## config.mk

```make
export PLATFORM = asap7
export DESIGN_NAME = dspb_serum_nios2_oci_trace_capture
export DESIGN_NICKNAME = d
export VERILOG_FILES = /design/src/rtl/dspb_serum_oci_trace_pkg.sv /design/src/rtl/dspb_serum_oci_trace_fifo.sv /design/src/rtl/dspb_serum_nios2_oci_trace_capture.sv
export SDC_FILE = /design/constraint.sdc
export NUM_CORES = 1
export LEC_CHECK = 0
export BUFFER_PORTS_ARGS = -buffer_cell BUFx2_ASAP7_75t_R
export CAP_MARGIN = 25
export CELL_PAD_IN_SITES_DETAIL_PLACEMENT = 0
export CELL_PAD_IN_SITES_GLOBAL_PLACEMENT = 2
export CORE_ASPECT_RATIO = 1.75
export CORE_UTILIZATION = 37
export CORNER = TC
export CTS_CLUSTER_SIZE = 10
export DETAILED_ROUTE_END_ITERATION = 8
export PLACE_DENSITY_LB_ADDON = 0.1
export SETUP_SLACK_MARGIN = 40.0
export SYNTH_ARGS = -nofsm -noshare
export SYNTH_HDL_FRONTEND = slang
export SYNTH_SLANG_ARGS = --single-unit
```

## constraint.sdc

```tcl
# times in ps, capacitances in fF
create_clock -name clk -period 333 [get_ports clk]
set_input_delay 16.65 -clock clk [delete_from_list [all_inputs] [get_ports clk]]
set_output_delay 16.65 -clock clk [all_outputs]
set_load 3 [all_outputs]
```

## src/rtl/dspb_serum_oci_trace_pkg.sv

```systemverilog
// Shared types and default widths for the OCI trace-capture sink.
package dspb_serum_oci_trace_pkg;

  typedef enum logic [1:0] {
    ST_IDLE    = 2'd0,
    ST_CAPTURE = 2'd1,
    ST_DRAIN   = 2'd2,
    ST_DONE    = 2'd3
  } trace_state_e;

  localparam int DEF_BUF_W   = 30;
  localparam int DEF_CNT_W   = 4;
  localparam int DEF_DEPTH   = 16;
  localparam int DEF_TOTAL_W = 32;
  localparam int DEF_DROP_W  = 16;

  // Occupancy runs 0..DEPTH inclusive, so it needs one bit above the pointer.
  function automatic int fifo_lvl_w(input int depth);
    return $clog2(depth) + 1;
  endfunction

endpackage

```

## src/rtl/dspb_serum_oci_trace_fifo.sv

```systemverilog
// First-word-fall-through FIFO; the head entry is presented on data while
// non-empty, and a push into a full FIFO is accepted when a pop coincides.
module dspb_serum_oci_trace_fifo
  import dspb_serum_oci_trace_pkg::*;
#(
  parameter int DATA_W = DEF_CNT_W + DEF_BUF_W,
  parameter int DEPTH  = DEF_DEPTH,
  localparam int LVL_W = fifo_lvl_w(DEPTH),
  localparam int PTR_W = $clog2(DEPTH)
) (
  input  logic              clk,
  input  logic              reset_n,
  input  logic              push,
  input  logic [DATA_W-1:0] push_data,
  input  logic              pop,
  output logic [DATA_W-1:0] data,
  output logic              empty,
  output logic              full,
  output logic [LVL_W-1:0]  level
);

  logic [DATA_W-1:0] mem_q [DEPTH];
  logic [PTR_W-1:0]  wr_ptr_q, wr_ptr_d;
  logic [PTR_W-1:0]  rd_ptr_q, rd_ptr_d;
  logic [LVL_W-1:0]  level_q, level_d;
  logic              push_ok;
  logic              pop_ok;

  assign empty   = (level_q == '0);
  assign full    = (level_q == LVL_W'(DEPTH));
  assign pop_ok  = pop && !empty;
  assign push_ok = push && (!full || pop_ok);

  always_comb begin
    wr_ptr_d = wr_ptr_q;
    rd_ptr_d = rd_ptr_q;
    level_d  = level_q;
    if (push_ok) wr_ptr_d = wr_ptr_q + PTR_W'(1);
    if (pop_ok)  rd_ptr_d = rd_ptr_q + PTR_W'(1);
    case ({push_ok, pop_ok})
      2'b10:   level_d = level_q + LVL_W'(1);
      2'b01:   level_d = level_q - LVL_W'(1);
      default: level_d = level_q;
    endcase
  end

  always_ff @(posedge clk or negedge reset_n) begin
    if (!reset_n) begin
      wr_ptr_q <= '0;
      rd_ptr_q <= '0;
      level_q  <= '0;
    end else begin
      wr_ptr_q <= wr_ptr_d;
      rd_ptr_q <= rd_ptr_d;
      level_q  <= level_d;
    end
  end

  // Storage carries no reset: emptiness is defined solely by level_q.
  always_ff @(posedge clk) begin
    if (push_ok) mem_q[wr_ptr_q] <= push_data;
  end

  assign data  = mem_q[rd_ptr_q];
  assign level = level_q;

endmodule

```

## src/rtl/dspb_serum_nios2_oci_trace_capture.sv

```systemverilog
// Trace-capture sink: qualifies DCT words into a FWFT FIFO, keeps frame/drop
// statistics and sequences end-of-test into a drain-then-done indication.
module dspb_serum_nios2_oci_trace_capture
  import dspb_serum_oci_trace_pkg::*;
#(
  parameter int BUF_W   = DEF_BUF_W,
  parameter int CNT_W   = DEF_CNT_W,
  parameter int DEPTH   = DEF_DEPTH,
  parameter int TOTAL_W = DEF_TOTAL_W,
  parameter int DROP_W  = DEF_DROP_W,
  localparam int LVL_W  = fifo_lvl_w(DEPTH)
) (
  input  logic                   clk,
  input  logic                   reset_n,
  input  logic [BUF_W-1:0]       dct_buffer,
  input  logic [CNT_W-1:0]       dct_count,
  input  logic                   dct_valid,
  input  logic                   test_ending,
  input  logic                   test_has_ended,
  output logic [CNT_W+BUF_W-1:0] out_data,
  output logic                   out_valid,
  input  logic                   out_ready,
  output logic [LVL_W-1:0]       fifo_level,
  output logic                   overflow,
  output logic [DROP_W-1:0]      drop_count,
  output logic [TOTAL_W-1:0]     frame_total,
  output logic [1:0]             state_o,
  output logic                   done
);

  trace_state_e          state_q, state_d;
  logic                  overflow_q, overflow_d;
  logic [DROP_W-1:0]     drop_q, drop_d;
  logic [TOTAL_W-1:0]    total_q, total_d;

  logic                  candidate;
  logic                  want_push;
  logic                  accept;
  logic                  pop;
  logic                  fifo_empty;
  logic                  fifo_full;

  // Zero-count words carry no frames and are invisible in every state.
  assign candidate = dct_valid && (dct_count != '0);
  assign pop       = out_valid && out_ready;

  // test_has_ended outranks capture, so a same-cycle word is discarded.
  assign want_push = candidate && !test_has_ended &&
                     ((state_q == ST_IDLE) || (state_q == ST_CAPTURE));
  assign accept    = want_push && (!fifo_full || pop);

  always_comb begin
    state_d = state_q;
    case (state_q)
      ST_IDLE: begin
        if (test_has_ended)   state_d = ST_DONE;
        else if (test_ending) state_d = ST_DRAIN;
        else if (candidate)   state_d = ST_CAPTURE;
      end
      ST_CAPTURE: begin
        if (test_has_ended)   state_d = ST_DONE;
        else if (test_ending) state_d = ST_DRAIN;
      end
      ST_DRAIN: begin
        if (fifo_empty || test_has_ended) state_d = ST_DONE;
      end
      default: state_d = ST_DONE;
    endcase
  end

  always_comb begin
    overflow_d = overflow_q;
    drop_d     = drop_q;
    total_d    = total_q;
    if (accept) begin
      total_d = total_q + TOTAL_W'(dct_count);
    end else if (want_push) begin
      overflow_d = 1'b1;
      if (drop_q != '1) drop_d = drop_q + DROP_W'(1);
    end
  end

  always_ff @(posedge clk or negedge reset_n) begin
    if (!reset_n) begin
      state_q    <= ST_IDLE;
      overflow_q <= 1'b0;
      drop_q     <= '0;
      total_q    <= '0;
    end else begin
      state_q    <= state_d;
      overflow_q <= overflow_d;
      drop_q     <= drop_d;
      total_q    <= total_d;
    end
  end

  dspb_serum_oci_trace_fifo #(
    .DATA_W (CNT_W + BUF_W),
    .DEPTH  (DEPTH)
  ) u_fifo (
    .clk       (clk),
    .reset_n   (reset_n),
    .push      (accept),
    .push_data ({dct_count, dct_buffer}),
    .pop       (pop),
    .data      (out_data),
    .empty     (fifo_empty),
    .full      (fifo_full),
    .level     (fifo_level)
  );

  assign out_valid   = !fifo_empty;
  assign overflow    = overflow_q;
  assign drop_count  = drop_q;
  assign frame_total = total_q;
  assign state_o     = state_q;
  assign done        = (state_q == ST_DONE) && fifo_empty;

endmodule
```

==> results.toml, run 1 <==
[logic_synthesis]
async_reset_ff_frac = 0.105
synth-main-ff-cell = "DFFHQNx1"
synthTopCellsByCount = "672 x AO21x1, 544 x DFFHQNx1, 521 x NOR2x1"
synthAdderAreaFrac = 0.00211
ys_ff_latch = 608
synth.avg_cell_area_sq_um = 0.128
synthSimpleGateAreaFrac = 0.208
synth_cell_types = 37
netlist_area_sq_um = 414
synthXorXnorAreaFrac = 0.0193
yosysTopAreaCellShare = 0.383
synth_cells = 3239
synth_most_common_cell = "AO21x1"
synth_area_leaders = "DFFHQNx1 38%, AO21x1 14%, NOR2x1 11%"
yosys_warnings = 1
synth_seq_area_share = 0.441
synth-compound-area-share = 0.248
synth_comb_area_leader = "compound AO/OA/AOI/OAI gates"
synth_top_area_cell = "DFFHQNx1"

[run_status]
violations = "setup timing"
outcome = "finished, violations left"

[run]
drv_cap = 0

[global_route]
grt_pass1_wl_um = 17000
grt_max_degree = 49
grt_overflow = 0
grtUsageTotal = 0.112
grt_pass1_vias = 27208

[worst_setup_path]
crit_type = "flop to primary output"
cp_top_family = "compound AO/OA/AOI/OAI gates"
crit_path_frequent_cell = "BUFx12f"
start_kind = "flop"
crit_path_cell_trace = "BUFx10, BUFx12f, INVx11, BUFx12f, AO21x1, OA21x2, OAI21x1, OA211x2, AO21x2, BUFx6f"
crit_arrival_ps = 397
max_stage_delay_ps = 64
path_buf_inv = 5
endpoint_kind = "primary output"
slowest_stage = "DFFASRHQNx1"
worstSetupStartpoint = "u_fifo.rd_ptr_q[0]"
critPathMaxFanout = 6
required_ps = 316
r2r_start = "frame_total[0]"

[timing]
rsz0062_at_grt = "true"
tns_ps = -2772
worstMarginPinSlew_ps = 151
setup_viol = 57
finalCriticalPeriod_ps = 414
period_share = 1.24
fin_ws_ps = -80.7
slew_headroom = 0.530
fmax_ghz = 2.42
final_hold_viol_count = 0
drv_slew = 0
clock-skew-final_ps = 7.97

[floorplanning]
io_pins = 132
rows = 163
coreArea_sq_um = 1110
start_util = 0.373
fp.dieArea_sq_um = 1260
die_x_um = 27.3
chipHeight_um = 46.3

[clock_network]
clockBufferDepth = 3
cts_tree = "done"
clock_sinks = 608
cts_buffers = 70
clk_latency_ps = 89
cts_root_buffer = "BUFx16f"
clkSlewWorstSetupHoldPaths_ps = 12
htreeDepth = 3

[finish]
nets = 3725
drive_above_1_share = 0.371
syn_to_final_growth_pct = 28.4
antennaDiodeCount = 0
fillers = 5466

[power]
max-vdd-ir-drop_mv = 5.79
power_density_nw_per_um2 = 15900
leakagePower_nw = 597
power_w = 0.00847

[drt]
drt_iter0_drc = 625
wl_um = 13200
vias = 30975
drcViolationCount = 0
first_pass_iters = 4
wl_per_cell_um = 3.21
postRouteAntennaNets = 0
viasPerCell = 7.55

[hold_path]
min-delay-start = "dct_buffer[14]"
hold_path.class = "input pin to flop"

[place]
port_buffers = 131
gp_congestion = 0.549
pre_cts_ws_ps = -14.8
dp.final_hpwl_um = 6620
-- routing by layer --
metal  routed length, um  track usage  vias to the layer above
M5                   232       0.0234                        0
M1                     -            -                    11468
M3                  6970        0.243                     1593
M6                     0            0                        0
M2                  4930        0.249                    17743
M7                     0            0                        -
M4                  1050       0.0250                      171
-- where the power goes --
group	internal (W)	total [W]	switching, W
clock network	0.00214	0.00305	0.000911
logic	0.00166	0.00326	0.00160
registers	0.00214	0.00216	0.0000200
total	0.00594	0.00847	0.00253
-- kinds of logic after synthesis --
logic type / Yosys count
other: 1
flip-flops: 608
buffers and inverters: 544
adder cells (fa/ha/maj): 5
AND/OR/NAND/NOR: 969
XOR/XNOR: 50
AO/OA/AOI/OAI: 1062
-- worst paths after layout --
check,endpoint,slack (ps),depth (start not counted)
max in group asynchronous,u_fifo.level[2],212,7
setup / recovery,out_data[27],-81,10
hold / removal,u_fifo.mem_q[0][14],12,4
hold reg to reg,drop_count[12],63,1
setup reg to reg,frame_total[13],-25,10
min in group asynchronous,drop_count[9],14,6
-- per-stage QoR --
step	std cells	util	hold WS, ps	area (sq um)
CTS	3993	0.453	0.207	504
global placement	3722	0.394	28.8	438
global route	4104	0.478	7.66	532
finish	4104	0.478	12.0	532
detailed placement	3722	0.394	28.7	438
floorplan	3302	-	-4.51	421
-- cell usage in the layout (no fill, tap or decap), types with 2 or more instances in the layout --
master,synthesis,routed
AO21x1,672,664
DFFHQNx1,544,544
NOR2x1,521,330
INVx1,262,257
BUFx2,223,206
OA211x2,201,201
NAND2x1,199,195
NOR2x2,0,191
BUFx3,42,126
BUFx12f,1,113
OA21x2,95,95
BUFx6f,10,95
OR3x1,76,76
OAI21x1,69,69
BUFx24,0,67
DFFASRHQNx1,64,64
TIEHIx1,1,64
AND2x2,69,53
XNOR2x2,50,50
OR2x2,31,31
AO21x2,20,28
AND3x1,29,27
BUFx4f,4,25
BUFx16f,0,21
AND2x4,4,19
OR4x1,17,17
BUFx4,1,11
AND4x2,2,9
OR5x1,9,9
BUFx10,0,6
AND2x6,0,5
NAND2x2,0,4
INVx2,1,3
AND5x2,2,3
FAx1,3,3
AND3x4,0,2
MAJx2,2,2
AOI21x1,2,2
-- state kept, by name, summed over array words and instances (netlist names) --
register         count
u_fifo.mem_q       544
frame_total         32
drop_count          16
u_fifo.level         5
u_fifo.rd_ptr_q      4
u_fifo.wr_ptr_q      4
state_o              2
overflow             1
-- final cells by class --
type,instances,area (sq um),share of cell area
Clock buffer,86,31.9,0.0599
Inverter,263,11.8,0.0221
Sequential cell,608,183,0.344
Multi-Input combinational cell,2090,212,0.398
Timing Repair Buffer,585,79.2,0.149
Tie cell,64,2.80,0.00526
Tap cell,408,11.9,0.0224
-- timing repair --
item                                   in CTS  in global routing
gates resized for setup                   354                274
setup endpoints to repair                 523                618
pin swaps                                  36                 37
endpoints found under the hold margin     612                  0
hold buffers                               91                  0
cloned                                     45                 49
setup buffers                              49                 62
-- worst reg2reg max path: cells and delay by family (launching register included) --
| kind | cells | stage delay (ps) |
|---|---|---|
| AND/OR/NAND/NOR | 3 | 95 |
| flip-flops | 1 | 64 |
| XOR/XNOR | 1 | 31 |
| adder cells (fa/ha/maj) | 3 | 89 |
| buffers and inverters | 3 | 57 |
No activity file was read; power rests on OpenSTA's default activity.
==> run 2, diff against run 1 <==
--- a/config.mk
+++ b/config.mk
@@ -10,7 +10,7 @@
 export CELL_PAD_IN_SITES_DETAIL_PLACEMENT = 0
 export CELL_PAD_IN_SITES_GLOBAL_PLACEMENT = 2
 export CORE_ASPECT_RATIO = 1.75
-export CORE_UTILIZATION = 37
+export CORE_UTILIZATION = 41
 export CORNER = TC
 export CTS_CLUSTER_SIZE = 10
 export DETAILED_ROUTE_END_ITERATION = 8
==> constraint.sdc (replaced) <==
# times in ps, capacitances in fF
create_clock -name clk -period 430 [get_ports clk]
set_input_delay 21.5 -clock clk [delete_from_list [all_inputs] [get_ports clk]]
set_output_delay 21.5 -clock clk [all_outputs]
set_load 3 [all_outputs]
==> run 2 against run 1 <==
Against the previous run:
- the run still ends with setup timing unresolved
- non-clock buffer count fell by 190
- first-iteration DRC count down 17%
- flip-flop and latch count stayed put
- sequential power decreased by 22%
- clock power fell by 42%
- clock skew rose by 1.4 ps
- critical endpoint is now out_data[7]
==> results.toml, run 2 (synthesis gave the netlist of run 1 again) <==
[run_status]
outcome = "finished, violations left"
violations = "setup timing"

[timing]
finalCriticalPeriod_ps = 437
clock-skew-final_ps = 9.36
fmax_ghz = 2.29
final_hold_viol_count = 0
fin_ws_ps = -6.91
drv_slew = 0
period_share = 1.02
setup_viol = 21
tns_ps = -69.5
worstMarginPinSlew_ps = 188
slew_headroom = 0.413
hold_ws_ps = 8.12
rsz0062_at_grt = "true"

[worst_setup_path]
start_kind = "flop"
crit_path_cell_trace = "BUFx6f, BUFx16f, OA211x2, OR3x1, AND3x1, AO21x1, BUFx3"
cp_top_family = "compound AO/OA/AOI/OAI gates"
critPathMaxFanout = 59
slowest_stage = "OA211x2"
crit_arrival_ps = 415
crit_type = "flop to primary output"
max_stage_delay_ps = 67
endpoint_kind = "primary output"
required_ps = 409
path_buf_inv = 3

[power]
power_w = 0.00595
leakagePower_nw = 456
max-vdd-ir-drop_mv = 5.28
power_density_nw_per_um2 = 12600

[finish]
layout_common_cells = "667 x AO21x1, 544 x DFFHQNx1, 520 x NOR2x1, 258 x INVx1, 227 x BUFx2"
syn_to_final_growth_pct = 13.9
top_register = "u_fifo.mem_q"
nets = 3533
drive_above_1_share = 0.279
layout_commonest_cell = "AO21x1"
largest_reg_flops = 544
antennaDiodeCount = 0

[drt]
wl_per_cell_um = 2.84
vias = 29106
first_pass_iters = 4
wl_um = 10800
drt_iter0_drc = 516
drcViolationCount = 0
viasPerCell = 7.64
postRouteAntennaNets = 0

[global_route]
grtUsageTotal = 0.110
grt_pass1_wl_um = 15500
grt_pass1_vias = 26040
grt_overflow = 0
grt_max_degree = 69

[clock_network]
cts_tree = "done"
clk_latency_ps = 99
clock_sinks = 608
cts_root_buffer = "BUFx8"
htreeDepth = 3
clockBufferDepth = 3
clkSlewWorstSetupHoldPaths_ps = 11
cts_buffers = 70

[floorplanning]
io_pins = 132
rows = 155
start_util = 0.413
die_x_um = 26.0
coreArea_sq_um = 1000
chipHeight_um = 44.1
fp.dieArea_sq_um = 1150

[place]
port_buffers = 131
dp.final_hpwl_um = 5890
pre_cts_ws_ps = 29.8
gp_congestion = 0.551

[run]
drv_cap = 0

[hold_path]
hold_path.class = "input pin to flop"
## run 2: changes by cell type in the layout (fill, tap and decap cells not counted), moves of 7 or more
| cell | change |
|---|---|
| AND2x2 | +7 |
| BUFx12f | -80 |
| BUFx16f | +52 |
| BUFx2 | +21 |
| BUFx24 | -66 |
| BUFx3 | -58 |
| BUFx4 | -8 |
| BUFx4f | -15 |
| BUFx6f | -49 |
| BUFx8 | +12 |
| NOR2x1 | +190 |
| NOR2x2 | -190 |
## run 2: timing repair
action                                  CTS  global route
gates resized for setup                 121            72
cloned                                   17            14
endpoints found under the hold margin   579             2
hold buffers                            116             1
setup buffers                            18            23
pin swaps                                22            31
endpoints found under the setup margin   64            57
## run 2: through the flow
step | std cells | util | cell area [sq um]
floorplan | 3302 | - | 417
global route | 3812 | 0.470 | 472
detailed placement | 3539 | 0.422 | 423
global placement | 3539 | 0.422 | 423
finish | 3812 | 0.470 | 472
CTS | 3774 | 0.463 | 465
## run 2: layout make-up
class | instances | area, sq um
timing repair buffer | 395 | 43.5
tap | 310 | 9.04
tie | 64 | 2.80
clock buffer | 84 | 22.9
timing repair inverter | 2 | 0.146
multi-input combinational | 2086 | 199
fill | 5060 | 531
inverter | 263 | 11.8
sequential | 608 | 183
## run 2: worst reg2reg max path, stage by stage, from the launching register on
cell and delay, ps:
DFFASRHQNx1 63, AND4x2 68, AND4x1 70, AND3x1 43, BUFx6f 37, NOR2x1 47
AO21x1 25, BUFx2 19
## run 2: power by group
part | switching, W | internal, W | total [W]
Clock | 0.000677 | 0.00111 | 0.00178
Combinational | 0.00124 | 0.00125 | 0.00249
Sequential | 0.0000132 | 0.00166 | 0.00168
Total | 0.00193 | 0.00402 | 0.00595
## run 2: path summary, 6_finish.rpt
path                                          from                   end  slack, ps  cells past startpoint
min in group asynchronous                  reset_n    u_fifo.rd_ptr_q[1]         18                      7
worst max register to register          state_o[1]   u_fifo.mem_q[3][29]         47                      7
worst max-delay path            u_fifo.rd_ptr_q[0]           out_data[7]         -7                      7
worst min register to register      drop_count[12]        drop_count[12]         63                      1
worst min-delay path                dct_buffer[20]  u_fifo.mem_q[11][20]          8                      4
max in group asynchronous                  reset_n       u_fifo.level[3]        332                      8
## run 2: per-layer routing
layer,wire (um),track usage,share of wire
M2,4380,0.257,0.40
M3,5440,0.231,0.50
M4,833,0.0239,0.077
M5,183,0.0200,0.017
M6,0,0,0
M7,0,0,0
==> run 3, diff against run 2 <==
--- a/config.mk
+++ b/config.mk
@@ -10,7 +10,7 @@
 export CELL_PAD_IN_SITES_DETAIL_PLACEMENT = 0
 export CELL_PAD_IN_SITES_GLOBAL_PLACEMENT = 2
 export CORE_ASPECT_RATIO = 1.75
-export CORE_UTILIZATION = 41
+export CORE_UTILIZATION = 40
 export CORNER = TC
 export CTS_CLUSTER_SIZE = 10
 export DETAILED_ROUTE_END_ITERATION = 8
==> run 3 against run 2 <==
Against the previous run:
- the flow now finishes without violations
- cell area rose by 0.66%
- total power rose by 1.9%
- critical path depth rose by 3
- first-iteration DRC count rose by 3.1%
- setup slack improved by 7.2 ps
- sequential power barely moved
- register-to-register slack improved by 9 ps
- fmax rose by 1.7%
- hold slack improved by 1.1 ps
- clock skew rose by 0.33 ps
- combinational power rose by 3%
- critical path type unchanged
- critical endpoint is now out_data[19]
- largest power group unchanged
==> results.toml, run 3 (synthesis gave the netlist of run 1 again) <==
[run_status]
outcome = "finished clean"

[clock_network]
htreeDepth = 3
clkSlewWorstSetupHoldPaths_ps = 12
cts_tree = "done"
clock_sinks = 608
clk_latency_ps = 102
cts_buffers = 70
cts_root_buffer = "BUFx8"
clockBufferDepth = 3

[finish]
drive_above_1_share = 0.283
layout_commonest_cell = "AO21x1"
antennaDiodeCount = 0
syn_to_final_growth_pct = 14.6
layout_common_cells = "667 x AO21x1, 544 x DFFHQNx1, 520 x NOR2x1, 258 x INVx1, 251 x BUFx2"
nets = 3554
largest_reg_flops = 544
top_register = "u_fifo.mem_q"
instances_no_fill = 3842

[drt]
viasPerCell = 7.64
wl_per_cell_um = 2.99
vias = 29365
wl_um = 11500
postRouteAntennaNets = 0
first_pass_iters = 4
drcViolationCount = 0
drt_iter0_drc = 532

[floorplanning]
coreArea_sq_um = 1030
die_x_um = 26.3
io_pins = 132
chipHeight_um = 44.6
rows = 157
start_util = 0.402
fp.dieArea_sq_um = 1170

[timing]
setup_viol = 0
clock-skew-final_ps = 9.70
worstMarginPinSlew_ps = 197
slew_headroom = 0.385
finalCriticalPeriod_ps = 430
drv_slew = 0
final_hold_viol_count = 0
fin_ws_ps = 0.320
rsz0062_at_grt = "true"
period_share = 0.999
fmax_ghz = 2.33

[place]
pre_cts_ws_ps = 29.3
gp_congestion = 0.543
dp.final_hpwl_um = 5720
port_buffers = 131
dp_cells = 3538

[worst_setup_path]
critPathMaxFanout = 8
ff2ff_path_depth = 10
crit_arrival_ps = 408
crit_type = "flop to primary output"
start_kind = "flop"
endpoint_kind = "primary output"
required_ps = 409

[global_route]
grt_pass1_wl_um = 16200
grt_overflow = 0
grt_pass1_vias = 26849
grtUsageTotal = 0.113
grt_max_degree = 89

[power]
max-vdd-ir-drop_mv = 4.84
power_density_nw_per_um2 = 12800
leakagePower_nw = 460
power_w = 0.00607

[run]
drv_cap = 0

[hold_path]
hold_path.class = "input pin to flop"
hold-path-cell-count = 4
## run 3: cell types whose count changed in the layout (fill, tap and decap cells not counted), moves of 4 or more
cell	previous run	this run
BUFx10	5	9
BUFx12f	33	21
BUFx16f	73	80
BUFx2	227	251
BUFx3	68	61
BUFx4f	10	14
BUFx8	12	16
INVx8	1	5
## run 3: final cells by class
cell class                 count  area (sq um)
clock buffer                  85          23.0
clock inverter                 4         0.583
fill                        5177           555
inverter                     263          11.8
multi-input combinational   2086           198
sequential                   608           183
tap                          314          9.16
tie                           64          2.80
timing repair buffer         418          46.3
## run 3: layer usage
metal	routed length (um)	global-route usage	part of all wire
M2	4540	0.256	0.40
M5	218	0.0193	0.019
M4	888	0.0251	0.077
M3	5850	0.244	0.51
M6	0	0	0
M7	0	0	0
## run 3: per-stage QoR
stage	instance area (sq um)	hold WS (ps)	util	TNS, ps
2_1_floorplan	417	0.337	-	0
3_3_place_gp	423	46.8	0.411	0
3_5_place_dp	423	48.2	0.411	0
4_1_cts	470	0.00379	0.457	-61.6
5_1_grt	475	1.97	0.461	-393
6_report	475	9.22	0.461	0
## run 3: critical path, stage by stage (launching register included)
cell and delay (ps):
DFFASRHQNx1 59, BUFx6f 30, BUFx6f 23, INVx8 15, BUFx16f 26, AO21x1 19
OA21x2 22, OAI21x1 10, OA211x2 36, AO21x1 32, BUFx3 26
## run 3: power by group
part	switching [W]	total, W	internal [W]
logic	0.00128	0.00257	0.00129
registers	0.0000143	0.00168	0.00166
clock network	0.000701	0.00182	0.00112
total	0.00199	0.00607	0.00407
## run 3: worst paths after layout
| kind | start | endpoint | slack, ps |
|---|---|---|---|
| setup / recovery | u_fifo.rd_ptr_q[0] | out_data[19] | 0.3 |
| hold / removal | dct_buffer[14] | u_fifo.mem_q[7][14] | 9 |
| setup reg to reg | u_fifo.level[3] | u_fifo.level[3] | 56 |
| hold reg to reg | drop_count[12] | drop_count[12] | 65 |
| max in group asynchronous | reset_n | frame_total[8] | 344 |
| min in group asynchronous | reset_n | drop_count[14] | 23 |
## run 3: what timing repair did
action	in CTS	in global routing
setup endpoints to repair	35	48
endpoints found under the hold margin	593	0
pin swaps	22	21
setup buffers	21	10
gates cloned	34	11
resized for setup	124	33
hold buffers	139	0
